<file path="src/rtl/gon_xbus_collector.sv">
// GON X-bus row collector: walks column tags 0..last_col, enables the addressed column and
// pulls words_per_col words per column into a small output FIFO. Optional watchdog: GON_COLLECT_TIMEOUT_EN.
module gon_xbus_collector #(
    parameter int DATA_WIDTH    = 64,
    parameter int COL_TAG_WIDTH = 4,
    parameter int NUM_OF_COLS   = 14,
    parameter int FIFO_DEPTH    = 4,
    parameter int WORDS_WIDTH   = 8
) (
    input  logic                     clk,
    input  logic                     reset,
    input  logic                     start,
    input  logic [COL_TAG_WIDTH-1:0] last_col,
    input  logic [WORDS_WIDTH-1:0]   words_per_col,
    output logic [COL_TAG_WIDTH-1:0] col_tag,
    output logic                     bus_enable,
    output logic                     bus_ready,
    input  logic                     bus_valid,
    input  logic [DATA_WIDTH-1:0]    bus_data,
    output logic [DATA_WIDTH-1:0]    out_data,
    output logic                     out_valid,
    input  logic                     out_ready,
    output logic                     busy,
    output logic                     done,
    output logic                     timeout_err
);
    localparam int AW = $clog2(FIFO_DEPTH);
    localparam logic [COL_TAG_WIDTH-1:0] MAX_COL = COL_TAG_WIDTH'(NUM_OF_COLS - 1);
    localparam logic [AW:0] FULL_CNT = (AW+1)'(FIFO_DEPTH);

    typedef enum logic [1:0] {IDLE, SELECT, CAPTURE, DONE} state_t;

    state_t                   state, state_nxt;
    logic [COL_TAG_WIDTH-1:0] col_nxt, cfg_last, last_nxt;
    logic [WORDS_WIDTH-1:0]   word_cnt, cnt_nxt, cfg_words, words_nxt;
    logic                     col_end, wd_expire;

    logic [DATA_WIDTH-1:0] mem [FIFO_DEPTH];
    logic [AW-1:0]         wr_ptr, rd_ptr;
    logic [AW:0]           count, count_nxt;
    logic                  push, pop;

    assign push      = bus_enable & bus_ready & bus_valid;
    assign pop       = out_valid & out_ready;
    assign out_valid = (count != '0);
    assign out_data  = out_valid ? mem[rd_ptr] : '0;

    always_comb begin
        count_nxt = count;
        case ({push, pop})
            2'b10:   count_nxt = count + 1'b1;
            2'b01:   count_nxt = count - 1'b1;
            default: count_nxt = count;
        endcase
    end

    always_ff @(posedge clk) begin
        if (push) mem[wr_ptr] <= bus_data;
    end

`ifdef GON_COLLECT_TIMEOUT_EN
    logic [7:0] wd;
    logic       tmo_q;

    // Fires on the 255th consecutive stalled CAPTURE cycle of a column.
    assign wd_expire   = (state == CAPTURE) && bus_enable && !bus_valid && (wd == 8'd254);
    assign timeout_err = tmo_q;

    always_ff @(posedge clk or posedge reset) begin
        if (reset) begin
            wd    <= '0;
            tmo_q <= 1'b0;
        end else begin
            if (state != CAPTURE || push || wd_expire) wd <= '0;
            else if (!bus_valid)                       wd <= wd + 1'b1;
            if (state == IDLE && start) tmo_q <= 1'b0;
            else if (wd_expire)         tmo_q <= 1'b1;
        end
    end
`else
    assign wd_expire   = 1'b0;
    assign timeout_err = 1'b0;
`endif

    always_comb begin
        state_nxt = state;
        col_nxt   = col_tag;
        cnt_nxt   = word_cnt;
        last_nxt  = cfg_last;
        words_nxt = cfg_words;
        col_end   = 1'b0;
        case (state)
            IDLE: if (start) begin
                last_nxt  = (last_col > MAX_COL) ? MAX_COL : last_col;
                words_nxt = (words_per_col == '0) ? WORDS_WIDTH'(1) : words_per_col;
                col_nxt   = '0;
                cnt_nxt   = '0;
                state_nxt = SELECT;
            end
            SELECT: state_nxt = CAPTURE;
            CAPTURE: begin
                if (push) begin
                    cnt_nxt = word_cnt + 1'b1;
                    col_end = (cnt_nxt == cfg_words);
                end
                if (wd_expire) col_end = 1'b1;
                if (col_end) begin
                    if (col_tag == cfg_last) begin
                        state_nxt = DONE;
                    end else begin
                        col_nxt   = col_tag + 1'b1;
                        cnt_nxt   = '0;
                        state_nxt = SELECT;
                    end
                end
            end
            DONE:    state_nxt = IDLE;
            default: state_nxt = IDLE;
        endcase
    end

    // Outputs are registered from next-state so they line up with the state they describe.
    always_ff @(posedge clk or posedge reset) begin
        if (reset) begin
            state      <= IDLE;
            col_tag    <= '0;
            word_cnt   <= '0;
            cfg_last   <= '0;
            cfg_words  <= '0;
            bus_enable <= 1'b0;
            bus_ready  <= 1'b0;
            busy       <= 1'b0;
            done       <= 1'b0;
            count      <= '0;
            wr_ptr     <= '0;
            rd_ptr     <= '0;
        end else begin
            state      <= state_nxt;
            col_tag    <= col_nxt;
            word_cnt   <= cnt_nxt;
            cfg_last   <= last_nxt;
            cfg_words  <= words_nxt;
            bus_enable <= (state_nxt == CAPTURE);
            bus_ready  <= (state_nxt == CAPTURE) && (count_nxt != FULL_CNT);
            busy       <= (state_nxt != IDLE);
            done       <= (state_nxt == DONE);
            count      <= count_nxt;
            if (push) wr_ptr <= wr_ptr + 1'b1;
            if (pop)  rd_ptr <= rd_ptr + 1'b1;
        end
    end
endmodule

</file>
<file path="config.mk">
export PLATFORM = asap7
export DESIGN_NAME = gon_xbus_collector
export DESIGN_NICKNAME = d
export VERILOG_FILES = /design/src/rtl/gon_xbus_collector.sv
export SDC_FILE = /design/constraint.sdc
export NUM_CORES = 1
export LEC_CHECK = 0
export ABC_AREA = 1
export BUFFER_PORTS_ARGS = -buffer_cell BUFx2_ASAP7_75t_R
export CORE_MARGIN = 0.75
export CORE_UTILIZATION = 30
export CORNER = TC
export DETAILED_ROUTE_END_ITERATION = 8
export PLACE_DENSITY = 0.55
export SLEW_MARGIN = 20
export SYNTH_ARGS = -nofsm -noshare
export SYNTH_HDL_FRONTEND = slang
export SYNTH_SLANG_ARGS = --single-unit
</file>
<file path="constraint.sdc">
# times in ps, capacitances in fF
create_clock -name clk -period 423 [get_ports clk]
set_clock_uncertainty 5 [all_clocks]
set_input_delay 21.15 -clock clk [delete_from_list [all_inputs] [get_ports clk]]
set_output_delay 21.15 -clock clk [all_outputs]
set_load 1 [all_outputs]
</file>
<file path="asap7_excerpts/config.mk">
# From asap7/config.mk (excerpt)
# A value set with ?= is a default, which the design's own settings replace.
export DONT_USE_CELLS          = *x1p*_ASAP7* *xp*_ASAP7*
export DONT_USE_CELLS          += SDF* ICG*
export IO_PLACER_H             ?= M4
export IO_PLACER_V             ?= M5
export PLACE_DENSITY ?= 0.60
export MIN_ROUTING_LAYER       ?= M2
export MIN_CLK_ROUTING_LAYER   ?= M4
export MAX_ROUTING_LAYER       ?= M7
</file>
<file path="asap7_excerpts/tech.lef">
# From asap7/lef/asap7_tech_1x_201209.lef (excerpt)
LAYER M1
  TYPE ROUTING ;
  DIRECTION VERTICAL ;
  PITCH 0.036 ;
  WIDTH 0.018 ;
END M1
LAYER M2
  TYPE ROUTING ;
  DIRECTION HORIZONTAL ;
  WIDTH 0.018 ;
  PITCH 0.045 0.036 ;
END M2
LAYER M3
  TYPE ROUTING ;
  DIRECTION VERTICAL ;
  PITCH 0.036 ;
  WIDTH 0.018 ;
END M3
LAYER M4
  TYPE ROUTING ;
  DIRECTION HORIZONTAL ;
  PITCH 0.048 ;
  WIDTH 0.024 ;
END M4
LAYER M5
  TYPE ROUTING ;
  DIRECTION VERTICAL ;
  PITCH 0.048 ;
  WIDTH 0.024 ;
END M5
LAYER M6
  TYPE ROUTING ;
  DIRECTION HORIZONTAL ;
  PITCH 0.064 ;
  WIDTH 0.032 ;
END M6
LAYER M7
  TYPE ROUTING ;
  DIRECTION VERTICAL ;
  PITCH 0.064 ;
  WIDTH 0.032 ;
  TYPE ROUTING ;
  DIRECTION VERTICAL ;
END M7
# From asap7/lef/asap7sc7p5t_28_R_1x_220121a.lef (excerpt)
SITE asap7sc7p5t
  CLASS CORE ;
  SIZE 0.054 BY 0.270 ;
END asap7sc7p5t
</file>
<file path="asap7_excerpts/setRC.tcl">
# From asap7/setRC.tcl (excerpt)
# kohm/um and fF/um, for estimates until the routed wires are extracted.
set_layer_rc -layer M2 -resistance 4.62311E-02 -capacitance 1.84542E-01
set_layer_rc -layer M3 -resistance 3.63251E-02 -capacitance 1.53955E-01
set_layer_rc -layer M4 -resistance 2.03083E-02 -capacitance 1.89434E-01
set_layer_rc -layer M5 -resistance 1.93005E-02 -capacitance 1.71593E-01
set_layer_rc -layer M6 -resistance 1.18619E-02 -capacitance 1.76146E-01
set_layer_rc -layer M7 -resistance 1.25311E-02 -capacitance 1.47030E-01
set_wire_rc -signal -resistance 3.23151E-02 -capacitance 1.73323E-01
set_wire_rc -clock -resistance 5.13971E-02 -capacitance 1.44549E-01
</file>
<file path="asap7_excerpts/cells.lib">
/* Parts of the Liberty data used for synthesis and timing (excerpt, values as in the source).
   Cells: for some kinds of gate, the type with the most instances after synthesis of run 1. It also
   covers part of the worst setup path after synthesis of run 1. Delay tables are given for some
   arcs of that path, cut to the rows and columns near its slews and loads. Further tables are
   examples, with their first few index points only. Units and nominal conditions, the same in each
   file, are given once. Everything else is left out. */
/* asap7/lib/NLDM/asap7sc7p5t_AO_RVT_TT_nldm_211120.lib.gz */
library (asap7sc7p5t_AO_RVT_TT_nldm_211120) {
  delay_model : table_lookup;
  capacitive_load_unit (1,ff);
  leakage_power_unit : "1pW";
  time_unit : "1ps";
  voltage_unit : "1V";
  nom_temperature : 25;
  nom_voltage : 0.7;
  operating_conditions (PVT_0P7V_25C) {
    process : 1;
    temperature : 25;
    voltage : 0.7;
  }
  lu_table_template (delay_template_7x7_x1) {
    variable_1 : input_net_transition;
    variable_2 : total_output_net_capacitance;
  }
  cell (AO21x1_ASAP7_75t_R) {
    area : 0.08748;
    leakage_power () {
      value : 121.333;
    }
    pin (Y) {
      direction : output;
      function : "(A1 * A2) + (B)";
      max_capacitance : 46.08;
    }
    pin (A1) {
      direction : input;
      capacitance : 0.556025;
      rise_capacitance : 0.556025;
      fall_capacitance : 0.547479;
    }
    pin (A2) {
      direction : input;
      capacitance : 0.57002;
      rise_capacitance : 0.57002;
      fall_capacitance : 0.56961;
    }
    pin (B) {
      direction : input;
      capacitance : 0.570737;
      rise_capacitance : 0.56451;
      fall_capacitance : 0.570737;
    }
  }
  cell (AOI21x1_ASAP7_75t_R) {
    area : 0.11664;
    pin (Y) {
      direction : output;
      function : "(!A1 * !B) + (!A2 * !B)";
      max_capacitance : 23.04;
      timing () {
        related_pin : "A2";
        timing_sense : negative_unate;
        timing_type : combinational;
        cell_rise (delay_template_7x7_x1) {
          index_1 ("20, 40");
          index_2 ("5.76, 11.52, 23.04");
          values ( \
            "33.9947, 56.2696, 100.784", \
            "39.3208, 61.6117, 106.311" \
          );
        }
      }
    }
    pin (A1) {
      direction : input;
      capacitance : 1.11252;
      rise_capacitance : 1.09883;
      fall_capacitance : 1.11252;
    }
    pin (A2) {
      direction : input;
      capacitance : 0.963289;
      rise_capacitance : 0.963289;
      fall_capacitance : 0.962465;
    }
    pin (B) {
      direction : input;
      capacitance : 1.13437;
      rise_capacitance : 1.13437;
      fall_capacitance : 1.1324;
    }
  }
}
/* asap7/lib/NLDM/asap7sc7p5t_INVBUF_RVT_TT_nldm_220122.lib.gz */
library (asap7sc7p5t_INVBUF_RVT_TT_nldm_211120) {
  cell (BUFx2_ASAP7_75t_R) {
    area : 0.0729;
    leakage_power () {
      value : 136.426;
    }
    pin (Y) {
      direction : output;
      function : "A";
      max_capacitance : 92.16;
    }
    pin (A) {
      direction : input;
      capacitance : 0.534279;
      rise_capacitance : 0.534279;
      fall_capacitance : 0.53423;
    }
  }
}
/* asap7/lib/NLDM/asap7sc7p5t_OA_RVT_TT_nldm_211120.lib.gz */
library (asap7sc7p5t_OA_RVT_TT_nldm_211120) {
  lu_table_template (delay_template_7x7_x1) {
    variable_1 : input_net_transition;
    variable_2 : total_output_net_capacitance;
  }
  power_lut_template (power_template_7x7_x1) {
    variable_1 : input_transition_time;
    variable_2 : total_output_net_capacitance;
  }
  cell (OA21x2_ASAP7_75t_R) {
    area : 0.10206;
    leakage_power () {
      value : 177.822;
    }
    pin (Y) {
      direction : output;
      function : "(A1 * B) + (A2 * B)";
      max_capacitance : 92.16;
      internal_power () {
        related_pin : "B";
        when : "(!A1 * A2)";
        rise_power (power_template_7x7_x1) {
          index_1 ("5, 10, 20");
          index_2 ("1.44, 2.88");
          values ( \
            "0.171632, 0.179926", \
            "0.167973, 0.176017", \
            "0.163838, 0.167562" \
          );
        }
      }
    }
    pin (A1) {
      direction : input;
      capacitance : 0.554684;
      rise_capacitance : 0.547145;
      fall_capacitance : 0.554684;
    }
    pin (A2) {
      direction : input;
      capacitance : 0.584891;
      rise_capacitance : 0.583924;
      fall_capacitance : 0.584891;
    }
    pin (B) {
      direction : input;
      capacitance : 0.572654;
      rise_capacitance : 0.572654;
      fall_capacitance : 0.565111;
    }
  }
  cell (OAI21x1_ASAP7_75t_R) {
    area : 0.11664;
    pin (Y) {
      direction : output;
      function : "(!A1 * !A2) + (!B)";
      max_capacitance : 46.08;
      timing () {
        related_pin : "A1";
        timing_sense : negative_unate;
        timing_type : combinational;
        cell_rise (delay_template_7x7_x1) {
          index_1 ("20, 40, 80");
          index_2 ("0.72, 1.44");
          values ( \
            "14.9952, 18.023", \
            "19.4931, 23.4895", \
            "25.6414, 30.8957" \
          );
        }
      }
    }
    pin (A1) {
      direction : input;
      capacitance : 1.1124;
      rise_capacitance : 1.1124;
      fall_capacitance : 1.09705;
    }
    pin (A2) {
      direction : input;
      capacitance : 0.952497;
      rise_capacitance : 0.952497;
      fall_capacitance : 0.952422;
    }
    pin (B) {
      direction : input;
      capacitance : 1.25069;
      rise_capacitance : 1.24855;
      fall_capacitance : 1.25069;
    }
  }
}
/* asap7/lib/NLDM/asap7sc7p5t_SEQ_RVT_TT_nldm_220123.lib */
library (asap7sc7p5t_SEQ_RVT_TT_nldm_220123) {
  lu_table_template (delay_template_7x7) {
    variable_1 : input_net_transition;
    variable_2 : total_output_net_capacitance;
  }
  power_lut_template (passive_power_template_7x1) {
    variable_1 : input_transition_time;
  }
  cell (DFFASRHQNx1_ASAP7_75t_R) {
    area : 0.37908;
    pin (QN) {
      direction : output;
      function : "IQN";
      max_capacitance : 46.08;
      timing () {
        related_pin : "CLK";
        timing_sense : non_unate;
        timing_type : rising_edge;
        cell_rise (delay_template_7x7) {
          index_1 ("5, 10");
          index_2 ("2.88, 5.76");
          values ( \
            "65.0016, 79.1087", \
            "66.7304, 80.8384" \
          );
        }
      }
    }
    pin (CLK) {
      direction : input;
      capacitance : 0.462899;
      rise_capacitance : 0.462899;
      fall_capacitance : 0.461096;
    }
    pin (D) {
      direction : input;
      capacitance : 0.561679;
      rise_capacitance : 0.561679;
      fall_capacitance : 0.558755;
    }
    pin (RESETN) {
      direction : input;
      capacitance : 0.73979;
      rise_capacitance : 0.73979;
      fall_capacitance : 0.737324;
    }
    pin (SETN) {
      direction : input;
      capacitance : 1.07945;
      rise_capacitance : 1.07724;
      fall_capacitance : 1.07945;
    }
    ff (IQN,IQNN) {
      clear : "!SETN";
      clocked_on : "CLK";
      next_state : "!D";
      preset : "!RESETN";
    }
  }
  cell (DFFHQNx1_ASAP7_75t_R) {
    area : 0.2916;
    leakage_power () {
      value : 229.737;
    }
    pin (QN) {
      direction : output;
      function : "IQN";
      max_capacitance : 46.08;
    }
    pin (CLK) {
      direction : input;
      capacitance : 0.474736;
      rise_capacitance : 0.474467;
      fall_capacitance : 0.474736;
      internal_power () {
        when : "(!D * !QN)";
        fall_power (passive_power_template_7x1) {
          index_1 ("5, 10, 20");
          values ( \
            "0.573837, 0.570405, 0.564506" \
          );
        }
      }
    }
    pin (D) {
      direction : input;
      capacitance : 0.558822;
      rise_capacitance : 0.558822;
      fall_capacitance : 0.555706;
    }
    ff (IQN,IQNN) {
      clocked_on : "CLK";
      next_state : "!D";
    }
  }
}
/* asap7/lib/NLDM/asap7sc7p5t_SIMPLE_RVT_TT_nldm_211120.lib.gz */
library (asap7sc7p5t_SIMPLE_RVT_TT_nldm_211120) {
  lu_table_template (delay_template_7x7_x1) {
    variable_1 : input_net_transition;
    variable_2 : total_output_net_capacitance;
  }
  cell (NAND2x1_ASAP7_75t_R) {
    area : 0.08748;
    leakage_power () {
      value : 91.2355;
    }
    pin (Y) {
      direction : output;
      function : "(!A) + (!B)";
      max_capacitance : 46.08;
      timing () {
        related_pin : "A";
        timing_sense : negative_unate;
        timing_type : combinational;
        cell_rise (delay_template_7x7_x1) {
          index_1 ("10, 20, 40, 80");
          index_2 ("5.76, 11.52");
          values ( \
            "32.3863, 55.2153", \
            "36.0576, 58.8838", \
            "43.7216, 66.2966", \
            "58.3469, 81.6269" \
          );
        }
      }
      timing () {
        related_pin : "B";
        timing_sense : negative_unate;
        timing_type : combinational;
        cell_fall (delay_template_7x7_x1) {
          index_1 ("20, 40, 80");
          index_2 ("1.44, 2.88");
          values ( \
            "13.1088, 17.7457", \
            "16.8992, 23.1671", \
            "21.3879, 30.0204" \
          );
        }
      }
    }
    pin (A) {
      direction : input;
      capacitance : 0.990183;
      rise_capacitance : 0.990183;
      fall_capacitance : 0.953971;
    }
    pin (B) {
      direction : input;
      capacitance : 0.990331;
      rise_capacitance : 0.988843;
      fall_capacitance : 0.990331;
    }
  }
  cell (NAND3x1_ASAP7_75t_R) {
    area : 0.16038;
    pin (Y) {
      direction : output;
      function : "(!A) + (!B) + (!C)";
      max_capacitance : 46.08;
      timing () {
        related_pin : "B";
        timing_sense : negative_unate;
        timing_type : combinational;
        cell_rise (delay_template_7x7_x1) {
          index_1 ("20, 40");
          index_2 ("0.72, 1.44, 2.88");
          values ( \
            "17.5412, 20.597, 26.4551", \
            "23.6048, 27.4735, 33.9196" \
          );
        }
      }
    }
    pin (A) {
      direction : input;
      capacitance : 1.29358;
      rise_capacitance : 1.29249;
      fall_capacitance : 1.29358;
    }
    pin (B) {
      direction : input;
      capacitance : 1.26033;
      rise_capacitance : 1.26033;
      fall_capacitance : 1.20717;
    }
    pin (C) {
      direction : input;
      capacitance : 1.208;
      rise_capacitance : 1.208;
      fall_capacitance : 1.14982;
    }
  }
  cell (NOR2x1_ASAP7_75t_R) {
    area : 0.08748;
    pin (Y) {
      direction : output;
      function : "(!A * !B)";
      max_capacitance : 46.08;
      timing () {
        related_pin : "B";
        timing_sense : negative_unate;
        timing_type : combinational;
        cell_rise (delay_template_7x7_x1) {
          index_1 ("40, 80");
          index_2 ("0.72, 1.44");
          values ( \
            "15.6756, 20.4139", \
            "19.9003, 26.358" \
          );
        }
      }
    }
    pin (A) {
      direction : input;
      capacitance : 1.00136;
      rise_capacitance : 0.963743;
      fall_capacitance : 1.00136;
    }
    pin (B) {
      direction : input;
      capacitance : 1.01718;
      rise_capacitance : 1.01718;
      fall_capacitance : 1.01471;
    }
  }
}
</file>
Yosys cells after proc, flatten, opt, wreduce, memory -nomap -nowiden
Memories as Yosys holds them, arrays and structs flattened.
Cells that the tools add are included.

cells by class
  bitwise logic cells = 3
  reductions and logical operators = 9
  div/mod/pow operators = 0
  shifts and indexed selects = 0
  eq/ne operators = 13
  add/subtract/negate cells = 6
  multiplexer cells = 21
  magnitude comparators = 1
  multiply operators = 0

operator list
  kind                 number
  $mux 64              1
  $mux 8               5
  $mux 4               4
  $pmux 8 s2           1
  $eq 2x2->1 const B   5
  $add 8x1->8 const B  1
  $eq 8x8->1           1
  $logic_not 8->1      1
  $pmux 2 s4           1
  $pmux 4 s2           1
  $mux 2               3
  $ne 2x2->1 const B   3
  $pmux 3 s2           1
  $add 2x1->2 const B  2
  $add 4x1->4 const B  1
  $eq 2x1->1 const B   2
  $eq 4x4->1           1
  $gt 4x4->1 const B   1
  $mux 1               4
  $reduce_and 2->1     2
  $reduce_and 4->1     1
  $reduce_bool 2->1    2
  $add 3x1->3 const B  1
  $and 1x1->1          3
  5 further kinds      5

word-level totals
  bits in latches = 0
  logic and storage cells = 66
  ROM bits = 0
  input bits = 81
  bits in registers = 37
  memories = 1
  memory bits (writable) = 256
  output and inout port bits = 74

memory list
  memory  depth  bits a word  read ports  clocked after memory_dff  write ports  RTL line  source
  mem     4      64           1           0                         1            38        logic [DATA_WIDTH-1:0] mem [FIFO_DEPTH];

Depth between registers and ports, before layout
Gate-level depths: netlist of run 1.

  depth in word-level cells = 8
  gate-level depth with buffers = 12
  gate-level depth less buffers = 11

Worst setup path after synthesis of run 1
Ideal clock, no wire load.

  path type = register to register
  from = register word_cnt[4]
  to = register word_cnt[0]
  data required time = 390.8 ps
  path slack = 51.7 ps
  period minus slack after synthesis = 371.3 ps
  library setup time = 27.2 ps
  stages on the path, launching flop included = 11
  buffers on the path = 0
  arrival time = 339.1 ps
  path through = DFFASRHQNx1 > NOR2x1 > NAND2x1 > NOR2x2 > OAI21x1 > NAND2x1 > NAND3x1 > NOR2x1 > AOI21x1 > NOR2x2 > NOR2x1

between the ends
  longest elaborated chain between the ends = 6

ends and longest elaborated chain
  what                      RTL line  source
  start: declaration        35        logic [WORDS_WIDTH-1:0] word_cnt, cnt_nxt, cfg_words, words_nxt;
  start signal: assignment  140       word_cnt <= cnt_nxt;
  $add 8x1->8               103       cnt_nxt = word_cnt + 1'b1;
  $eq 8x8->1                104       col_end = (cnt_nxt == cfg_words);
  $mux 1                    102       if (push) begin
  $mux 1                    92        case (state)
  $mux 8                    107       if (col_end) begin
  $pmux 8 s2                92

Every way passes these cells. The select of a mux whose other input is x is not followed.
A chain may end at the register's enable or synchronous reset.

Final worst setup path of run 1
  from = register count[1]
  to = output port out_data[41]

between the ends
  longest elaborated chain between the ends = 2

ends and longest elaborated chain
  what                      RTL line  source
  start: declaration        40        logic [AW:0] count, count_nxt;
  start signal: assignment  147       count <= count_nxt;
  $reduce_bool 3->1         45        assign out_valid = (count != '0);
  $mux 64                   46        assign out_data = out_valid ? mem[rd_ptr] : '0;
  end: declaration          20        output logic [DATA_WIDTH-1:0] out_data,

Every way passes these cells.

The excerpt's cells in the synthesized netlist of run 1
cells by type
  cell type         number  area (sq um)
  NAND2x1           281     24.582
  AO21x1            275     24.057
  OA21x2            264     26.944
  DFFHQNx1          256     74.650
  BUFx2             110     8.019
  AOI21x1           82      9.564
  NOR2x1            47      4.112
  DFFASRHQNx1       37      14.026
  OAI21x1           15      1.750
  NAND3x1           5       0.802
  other types (15)  101     9.419
  total             1,473   197.924

Cell delays on the worst setup path before layout of run 1
Ideal clock, no wire load.

start of the path
  path type = register to register
  launch clock arrival = 0.0 ps

arcs
  cell type    arc        transitions   slew at the input (ps)  load capacitance (fF)  arc delay (ps)  output arrival (ps)
  DFFASRHQNx1  CLK -> QN  rise -> rise  0.0                     4.61                   71.8            71.8
  NOR2x1       B -> Y     rise -> fall  53.7                    2.54                   27.5            99.2
  NAND2x1      A -> Y     fall -> rise  29.6                    6.59                   43.0            142.2
  NOR2x2       B -> Y     rise -> fall  65.9                    3.08                   24.5            166.7
  OAI21x1      A1 -> Y    fall -> rise  25.9                    0.99                   17.6            184.2
  NAND2x1      B -> Y     rise -> fall  20.4                    2.36                   16.2            200.4
  NAND3x1      B -> Y     fall -> rise  20.2                    1.02                   18.9            219.3
  NOR2x1       B -> Y     rise -> fall  22.7                    1.92                   17.2            236.5
  AOI21x1      A2 -> Y    fall -> rise  21.0                    8.81                   46.1            282.6
  NOR2x2       B -> Y     rise -> fall  82.6                    8.12                   41.3            323.9
  NOR2x1       B -> Y     fall -> rise  46.0                    0.56                   15.2            339.1

end of the path
  arrival time = 339.1 ps
  data required time = 390.8 ps
  path slack = 51.7 ps

==> results of run 1 <==
[sequential cells by signal, indices dropped and copies added, names as in the netlist, 2 cells and up]
| signal | count |
|---|---|
| word_cnt | 8 |
| cfg_words | 8 |
| cfg_last | 4 |
| col_tag | 4 |
| count | 3 |
| mem | 256 |
| state | 2 |
| rd_ptr | 2 |
| wr_ptr | 2 |
[cell type report]
class,instances,share of cell area
Multi-Input combinational cell,1023,0.402
Sequential cell,293,0.361
Timing Repair Buffer,520,0.163
Tap cell,236,0.0280
Clock buffer,24,0.0271
Inverter,41,0.00748
Tie cell,38,0.00677
Clock inverter,8,0.00469
[worst paths after layout]
path                       depth (start not counted)    startpoint  slack [ps]           end
max in group asynchronous                          6         reset         362   word_cnt[4]
setup / recovery                                   4      count[1]          15  out_data[41]
hold / removal                                     5  bus_data[27]           3    mem[3][27]
min in group asynchronous                          6         reset          13          done
hold reg to reg                                    1   cfg_last[1]          56   cfg_last[1]
setup reg to reg                                  11   word_cnt[3]          47    col_tag[3]
[cell families after synthesis]
kind of cell           after synthesis  synth area share
AND/OR/NAND/NOR                    368             0.169
buffers and inverters              155            0.0524
XOR/XNOR                            17            0.0138
flip-flops                         293             0.448
AO/OA/AOI/OAI                      638             0.316
other                                2          0.000442
[cells in the mapped netlist]
| cell type | instances |
|---|---|
| NAND2x1 | 281 |
| AO21x1 | 275 |
| OA21x2 | 264 |
| DFFHQNx1 | 256 |
| BUFx2 | 110 |
| AOI21x1 | 82 |
| NOR2x1 | 47 |
| INVx1 | 41 |
| DFFASRHQNx1 | 37 |
| OAI21x1 | 15 |
| XOR2x2 | 12 |
| AND2x2 | 9 |
| NOR3x1 | 8 |
| AND3x1 | 6 |
| OR3x1 | 6 |
| NAND3x1 | 5 |
| XNOR2x2 | 5 |
| BUFx6f | 3 |
| NOR2x2 | 3 |
| AOI22x1 | 2 |
| NAND2x2 | 2 |
| BUFx4f | 1 |
| OR5x1 | 1 |
| TIEHIx1 | 1 |
| TIELOx1 | 1 |
[repair_timing]
item,in CTS,in global routing
endpoints found under the hold margin,318,4
hold buffers,334,2
setup endpoints to repair,0,10
resized for setup,0,1
[per-stage QoR]
stage	setup slack (ps)	hold slack, ps	instances
5_1_grt	3.66	0.540	2183
4_1_cts	15.5	0.0106	2180
3_3_place_gp	52.1	42.2	1814
6_report	14.5	3.21	2183
3_5_place_dp	45.1	42.6	1814
2_1_floorplan	51.7	23.8	1509
[worst min-delay path, cell delays in order]
cell    delay [ps]
BUFx2           15
BUFx2           17
BUFx2           17
BUFx2           21
OA21x2          24
[per-layer routing]
layer	up-vias	wire length (µm)	global-route usage
M1	5827	-	-
M2	8002	1910	0.176
M3	521	2110	0.147
M4	108	274	0.0141
M5	0	115	0.0115
M6	0	0	0
M7	-	0	0
[report_power, final]
group          internal (µW)  switching [µW]  total [µW]
Clock                    344             315         660
Combinational           1300             993        2290
Sequential              1500             274        1770
==> flow_summary_export.csv, run 1 <==
group,metric,value,unit
layout,final_cell_mix,"BUFx2 (489), NAND2x1 (281), AO21x1 (275)",
route,wl_per_cell,2.02,µm
layout,final_common_cell,"BUFx2",
route,firstDrtPassIters,4,
sta,finalHoldViolCount,0,
critical_path,worstPathArrival,382,ps
critical_path,path_max_fanout,65,
cts,cts_setup_buffers,0,
synth,syn_area,198,µm²
placement,dp_hpwl,2500,µm
critical_path,startpoint_type,"flip-flop",
floorplan,die_height,27.2,µm
layout,synthToLayoutAreaGrowth,24.1,%
cts,clockRootBuffer,"BUFx8",
critical_path,cpMaxStageDelayCell,"DFFASRHQNx1",
global_routing,gr-total-overflow,0,
layout,antennaDiodeCount,0,
sta,fin_crit,408,ps
sta,fmax,2.45,GHz
synth,yosysTopAreaCell,"DFFHQNx1",
placement,port-buffer-count,153,
layout,design_area,246,µm²
layout,num-fill-cells,3148,
critical_path,cp-end-kind,"output port",
synth,yosysTopAreaCellShare,0.377,
critical_path,worstSetupPathType,"flip-flop to output port",
cts,clkSinkCount,293,
critical_path,path_delay_family,"buffers and inverters",
critical_path,crit_buf_inv,2,
run_status,outcome,"finished clean",
global_routing,gr-usage-all-layers,0.0719,
floorplan,ioPinCount,155,
sta,rsz0062_at_grt,"false",
cts,insertion_delay,90,ps
cts,cts_tree,"done",
route,vias_per_cell,6.62,
synth,synth_cells,1473,
sta,period_share,0.966,
route,drc_errors,0,
sta,finalSetupTns,0,ps
floorplan,die_w,27.2,µm
layout,final_util,0.377,
sta,slew_viol_final,0,
synth,synth_seq_cells,293,
critical_path,crit_path_cell_trace,"AND3x1, BUFx6f, AOI21x1, BUFx2",
placement,routabilityCongestion,0.531,
cts,clk_path_buf_depth,3,
sta,tightest_slew,214,ps
pwr,total_power,4720,µW
placement,placed_cell_area,213,µm²
floorplan,initial_core_util,0.304,
route,ant_nets,0,
synth,seq_area_frac_synth,0.448,
global_routing,grt_pass1_wl,7000,µm
floorplan,placementRows,94,
layout,fin_nets,2017,
run,drv_cap,0,
global_routing,grt_pass1_vias,13967,
pwr,power.density,19200,mW/mm²
route,vias,14458,
pwr,peakVddDrop,5.23,mV
layout,register_area,88.7,µm²
worst_hold_path,hold_class,"input pin to flip-flop",
synth,synth_warnings,1,
global_routing,grt_max_degree,130,
synth,synth_area_leaders,"DFFHQNx1 (38%), OA21x2 (14%), NAND2x1 (12%)",
synth,ys_types,25,
critical_path,max_stage_delay,77,ps
sta,finalSetupViolCount,0,
cts,cts_htree_levels,1,
cts,clk_pin_slew_worst_paths,17,ps
pwr,leakagePower,0.201,µW
floorplan,die_area,739,µm²
critical_path,crit_required,397,ps
synth,postSynthAreaPerCell,0.134,µm²
route,drt-initial-drc-count,163,
cts,cts_made_buffers,19,
sta,max_slew_margin,0.332,
layout,drive_gt1_frac,0.436,
floorplan,core-area,651,µm²
route,wirelength,4410,µm
layout,multi_input_area,98.8,µm²
No activity file was read; power rests on OpenSTA's default activity.
==> run 2: changes to the inputs <==
Settings changed: PLACE_DENSITY 0.55 to 0.57.
Clock period 423 ps to 355 ps, I/O delays scaled along.
==> run 2 against run 1 <==
Against the previous run:
- total power rose by 22%
- first-iteration DRC count rose by 6.7%
- critical path depth rose by 1
- wire length rose by 5.1%
- sequential power rose by 19%
- via count rose by 2.3%
- worst hold slack improved by 0.053 ps
- flip-flop and latch count did not move
- register-to-register slack got worse by 30 ps
- final cell count rose by 3.0%
- largest cell class unchanged
- highest routed layer unchanged
==> flow_summary_export.csv, run 2 (synthesized netlist as in run 1, its figures left out) <==
group,metric,value,unit
cts,cts_made_buffers,19,
route,route.m3.wl,2310,µm
critical_path,startpoint_type,"flip-flop",
critical_path,cpMostUsedCell,"AO21x1",
placement,routabilityCongestion,0.533,
layout,drive_gt1_frac,0.456,
floorplan,ioPinCount,155,
pwr,power.density,22800,mW/mm²
layout,synthToLayoutAreaGrowth,28.2,%
run,drv_cap,0,
placement,port-buffer-count,153,
pwr,leakagePower,0.215,µW
critical_path,path_max_fanout,64,
cts,clkSinkCount,293,
global_routing,gr-usage-all-layers,0.0749,
floorplan,die_area,739,µm²
floorplan,placementRows,94,
route,vias,14795,
cts,clk_path_buf_depth,3,
sta,fin_crit,347,ps
route,ant_nets,0,
critical_path,crit_path_cell_trace,"BUFx12, AO21x1, AO21x1, AOI21x1, BUFx3",
layout,top_regs,"mem: 256 flops, cfg_words: 8 flops, word_cnt: 8 flops",
global_routing,grt_pass1_wl,7270,µm
layout,fin_nets,2082,
floorplan,core-area,651,µm²
sta,finalSetupViolCount,0,
worst_hold_path,hold_class,"input pin to flip-flop",
sta,rsz0062_at_grt,"true",
layout,antennaDiodeCount,0,
critical_path,cpMaxStageDelayCell,"DFFASRHQNx1",
route,firstDrtPassIters,3,
sta,finalSetupTns,0,ps
sta,finalHoldViolCount,0,
global_routing,gr-total-overflow,0,
placement,dp_hpwl,2570,µm
layout,final_cell_mix,"BUFx2 (491), NAND2x1 (280), AO21x1 (275)",
critical_path,max_stage_delay,68,ps
route,vias_per_cell,6.58,
floorplan,initial_core_util,0.304,
sta,tightest_slew,133,ps
floorplan,die_height,27.2,µm
cts,clockRootBuffer,"BUFx8",
critical_path,worstPathArrival,324,ps
route,wirelength,4640,µm
sta,hold_ws,3.26,ps
global_routing,grt_pass1_vias,14427,
run_status,outcome,"finished clean",
cts,cts_htree_levels,1,
route,drt-initial-drc-count,174,
layout,num-fill-cells,3125,
layout,largest_register,"mem",
cts,cts_tree,"done",
sta,period_share,0.977,
critical_path,cp-end-kind,"output port",
floorplan,die_w,27.2,µm
pwr,peakVddDrop,5.78,mV
global_routing,grt_max_degree,67,
layout,final_common_cell,"BUFx2",
route,routed-wl-m4,247,µm
critical_path,crit_required,332,ps
critical_path,worstSetupPathType,"flip-flop to output port",
sta,fmax,2.88,GHz
sta,slew_viol_final,0,
cts,clk_pin_slew_worst_paths,19,ps
route,wl_m2,1970,µm
cts,insertion_delay,92,ps
sta,max_slew_margin,0.583,
route,wl_per_cell,2.06,µm
route,drc_errors,0,
layout,largest_reg_flops,256,
==> run 2: worst max-delay path, delay by kind of cell (launching register included) <==
family	cells	cell delay [ps]
DFF	1	68
AOI/OAI and AO/OA	3	75
buffers and inverters	2	70
==> run 2: layer usage <==
| layer | part of all wire | vias up | GRT usage |
|---|---|---|---|
| M4 | 0.053 | 119 | 0.0131 |
| M5 | 0.025 | 0 | 0.0118 |
| M6 | 0 | 0 | 0 |
| M7 | 0 | - | 0 |
| M1 | - | 5956 | - |
| M2 | 0.42 | 8198 | 0.177 |
| M3 | 0.50 | 522 | 0.160 |
==> run 2: timing repair <==
action,4_1_cts,5_1_grt
resized for setup,22,52
setup buffers,5,2
pin swaps,0,21
endpoints found under the hold margin,317,5
hold buffers,369,2
gates cloned,2,2
endpoints found under the setup margin,68,76
==> run 2: path summary, 6_finish.rpt <==
kind | endpoint | startpoint | depth (start not counted) | slack (ps)
worst min register to register | cfg_last[1] | cfg_last[1] | 1 | 54
worst max-delay path | out_data[39] | rd_ptr[0] | 5 | 8
max in group asynchronous | word_cnt[2] | reset | 6 | 298
worst min-delay path | mem[0][43] | bus_data[43] | 5 | 3
worst max register to register | word_cnt[0] | word_cnt[3] | 10 | 16
min in group asynchronous | state[1] | reset | 6 | 9
==> run 2: metrics by stage <==
stage               power [µW]  setup slack [ps]  utilization  instance area, µm²  cells
floorplan                 4190             -3.82            -                 200   1509
global placement          4700              1.67        0.331                 216   1834
detailed placement        4710             -2.56        0.331                 216   1834
CTS                       5720            0.0920        0.386                 252   2242
global route              6010             -6.63        0.390                 254   2248
finish                    5780              8.27        0.390                 254   2248
==> run 2: layout make-up <==
type | instances | area [µm²] | share of cell area
clock inverter | 5 | 0.510 | 0.00201
timing repair inverter | 1 | 0.0729 | 0.000287
tie | 38 | 1.66 | 0.00655
clock buffer | 27 | 6.72 | 0.0265
multi-input combinational | 1023 | 99.0 | 0.390
tap | 236 | 6.88 | 0.0271
inverter | 41 | 1.97 | 0.00776
sequential | 293 | 88.7 | 0.349
timing repair buffer | 584 | 48.3 | 0.190
==> run 2: power by group <==
group | total, µW | internal, µW | switching [µW]
clock | 758 | 398 | 360
sequential | 2110 | 1790 | 321
combinational | 2910 | 1680 | 1240
==> run 3: changes to the inputs <==
Settings changed: CTS_BUF_LIST set to BUFx16f_ASAP7_75t_R.
==> run 3 against run 2 <==
Against the previous run:
- first-iteration DRC count unchanged
- critical path depth decreased by 1
- final cell count down 3.6%
- largest power group unchanged
- non-clock buffer count fell by 80
- utilization shrank 1.2 points
- register-to-register slack is essentially flat
- clock power shrank 2%
- critical endpoint unchanged
- via count down 1.9%
==> flow_summary_export.csv, run 3 (synthesized netlist as in run 1, its figures left out) <==
group,metric,value,unit
run_status,outcome,"finished clean",
floorplan,core-area,651,µm²
critical_path,worstSetupPathType,"flip-flop to output port",
floorplan,die_area,739,µm²
worst_hold_path,hold_class,"input pin to flip-flop",
global_routing,grt_pass1_wl,7000,µm
sta,tightest_slew,136,ps
worst_hold_path,worst_hold_startpoint,"bus_data[39]",
cts,insertion_delay,75,ps
sta,rsz0062_at_grt,"true",
worst_hold_path,hold_end,"mem[0][39]",
sta,period_share,0.959,
route,drt-initial-drc-count,174,
route,drc_errors,0,
cts,cts_tree,"done",
route,firstDrtPassIters,3,
placement,dp_slack,-2.56,ps
critical_path,rr_endpoint,"word_cnt[0]",
sta,fin_crit,340,ps
layout,antennaDiodeCount,0,
sta,fmax,2.94,GHz
critical_path,r2r_setup_slack,18,ps
placement,dp_hpwl,2570,µm
floorplan,placementRows,94,
route,vias_per_cell,6.69,
run,drv_cap,0,
critical_path,crit_required,332,ps
cts,clkSinkCount,293,
layout,top_regs,"mem: 256 flops, cfg_words: 8 flops, word_cnt: 8 flops",
sta,timing.final.ws_setup,14.6,ps
layout,final_cell_mix,"BUFx2 (444), NAND2x1 (280), AO21x1 (275)",
floorplan,die_w,27.2,µm
worst_hold_path,worst_hold_path.num_cells,4,
placement,routabilityCongestion,0.533,
route,vias,14510,
sta,finalSetupViolCount,0,
sta,finalHoldViolCount,0,
global_routing,gr-total-overflow,0,
layout,largest_register,"mem",
layout,synthToLayoutAreaGrowth,24.3,%
route,wl_per_cell,2.07,µm
layout,largest_reg_flops,256,
critical_path,path_max_fanout,65,
global_routing,grt_pass1_vias,13977,
sta,slew_viol_final,0,
global_routing,gr-usage-all-layers,0.0716,
layout,final_common_cell,"BUFx2",
floorplan,die_height,27.2,µm
pwr,power.density,22900,mW/mm²
cts,clk_path_buf_depth,3,
floorplan,initial_core_util,0.304,
pwr,leakagePower,0.206,µW
critical_path,cp-end-kind,"output port",
critical_path,ff2ff_path_depth,10,
critical_path,startpoint_type,"flip-flop",
critical_path,worstPathArrival,318,ps
floorplan,ioPinCount,155,
global_routing,grt_max_degree,130,
placement,port-buffer-count,153,
layout,drive_gt1_frac,0.433,
sta,max_slew_margin,0.574,
layout,fin_nets,2002,
cts,clockRootBuffer,"BUFx16f",
route,ant_nets,0,
sta,hold_ws,4.70,ps
route,wirelength,4500,µm
cts,cts_made_buffers,19,
cts,clk_pin_slew_worst_paths,15,ps
pwr,peakVddDrop,6.09,mV
cts,cts_htree_levels,1,
critical_path,timing.rr.start,"word_cnt[3]",
-- run 3: cell count changes in the layout (fill, tap and decap cells not counted), sizes merged --
cell | before | now
BUF | 611 | 523
INV | 47 | 55
-- run 3: layer usage --
layer  wire length [µm]  track usage  up-vias
M3                 2220        0.151      502
M6                    0            0        0
M2                 1920        0.170     8093
M5                  118       0.0123        0
M4                  238       0.0137      119
M1                    -            -     5796
M7                    0            0        -
-- run 3: how the worst max path moves through the flow --
| stage | start | end | cells after the start |
|---|---|---|---|
| after floorplan | word_cnt[4] | word_cnt[0] | 10 |
| after global routing | rd_ptr[1] | out_data[23] | 7 |
| after global placement | word_cnt[4] | col_tag[1] | 11 |
| after detailed placement | word_cnt[4] | col_tag[0] | 11 |
| after CTS | count[1] | out_data[40] | 4 |
| final | count[1] | out_data[39] | 4 |
-- run 3: power breakdown --
group          internal [µW]  switching [µW]  leakage, µW
Sequential              1790             322       0.0641
Clock                    383             363       0.0107
Combinational           1580            1210        0.131
Total                   3750            1890        0.206
-- run 3: stage by stage --
step                total power [µW]  instance area (µm²)  TNS [ps]  cells  utilization
finish                          5640                  246         0   2168        0.378
global route                    5870                  246     -3.91   2168        0.378
CTS                             5640                  244         0   2161        0.375
detailed placement              4710                  216     -8.94   1834        0.331
global placement                4700                  216         0   1834        0.331
floorplan                       4190                  200     -30.6   1509            -
-- run 3: final cells by class --
cell class	instances	area [µm²]
well taps	236	6.88
fillers	3137	405
inverters	41	1.88
repair inverters	1	0.0583
clock inverters	13	0.962
clock buffers	19	6.09
repair buffers	504	40.7
tie cells	38	1.66
multi-input cells	1023	99.0
flip-flops and latches	293	88.7
-- run 3: timing repair --
action	CTS	global route
pin swaps	0	9
setup endpoints to repair	40	57
setup buffers	3	6
hold buffers	291	0
resized for setup	4	15
hold endpoints to repair	308	0
gates cloned	1	1
-- run 3: critical path, stage by stage, from the launching register on --
cell and delay [ps]:
DFFASRHQNx1 68, AND3x1 41, BUFx16f 40, AOI21x1 30
BUFx2 29
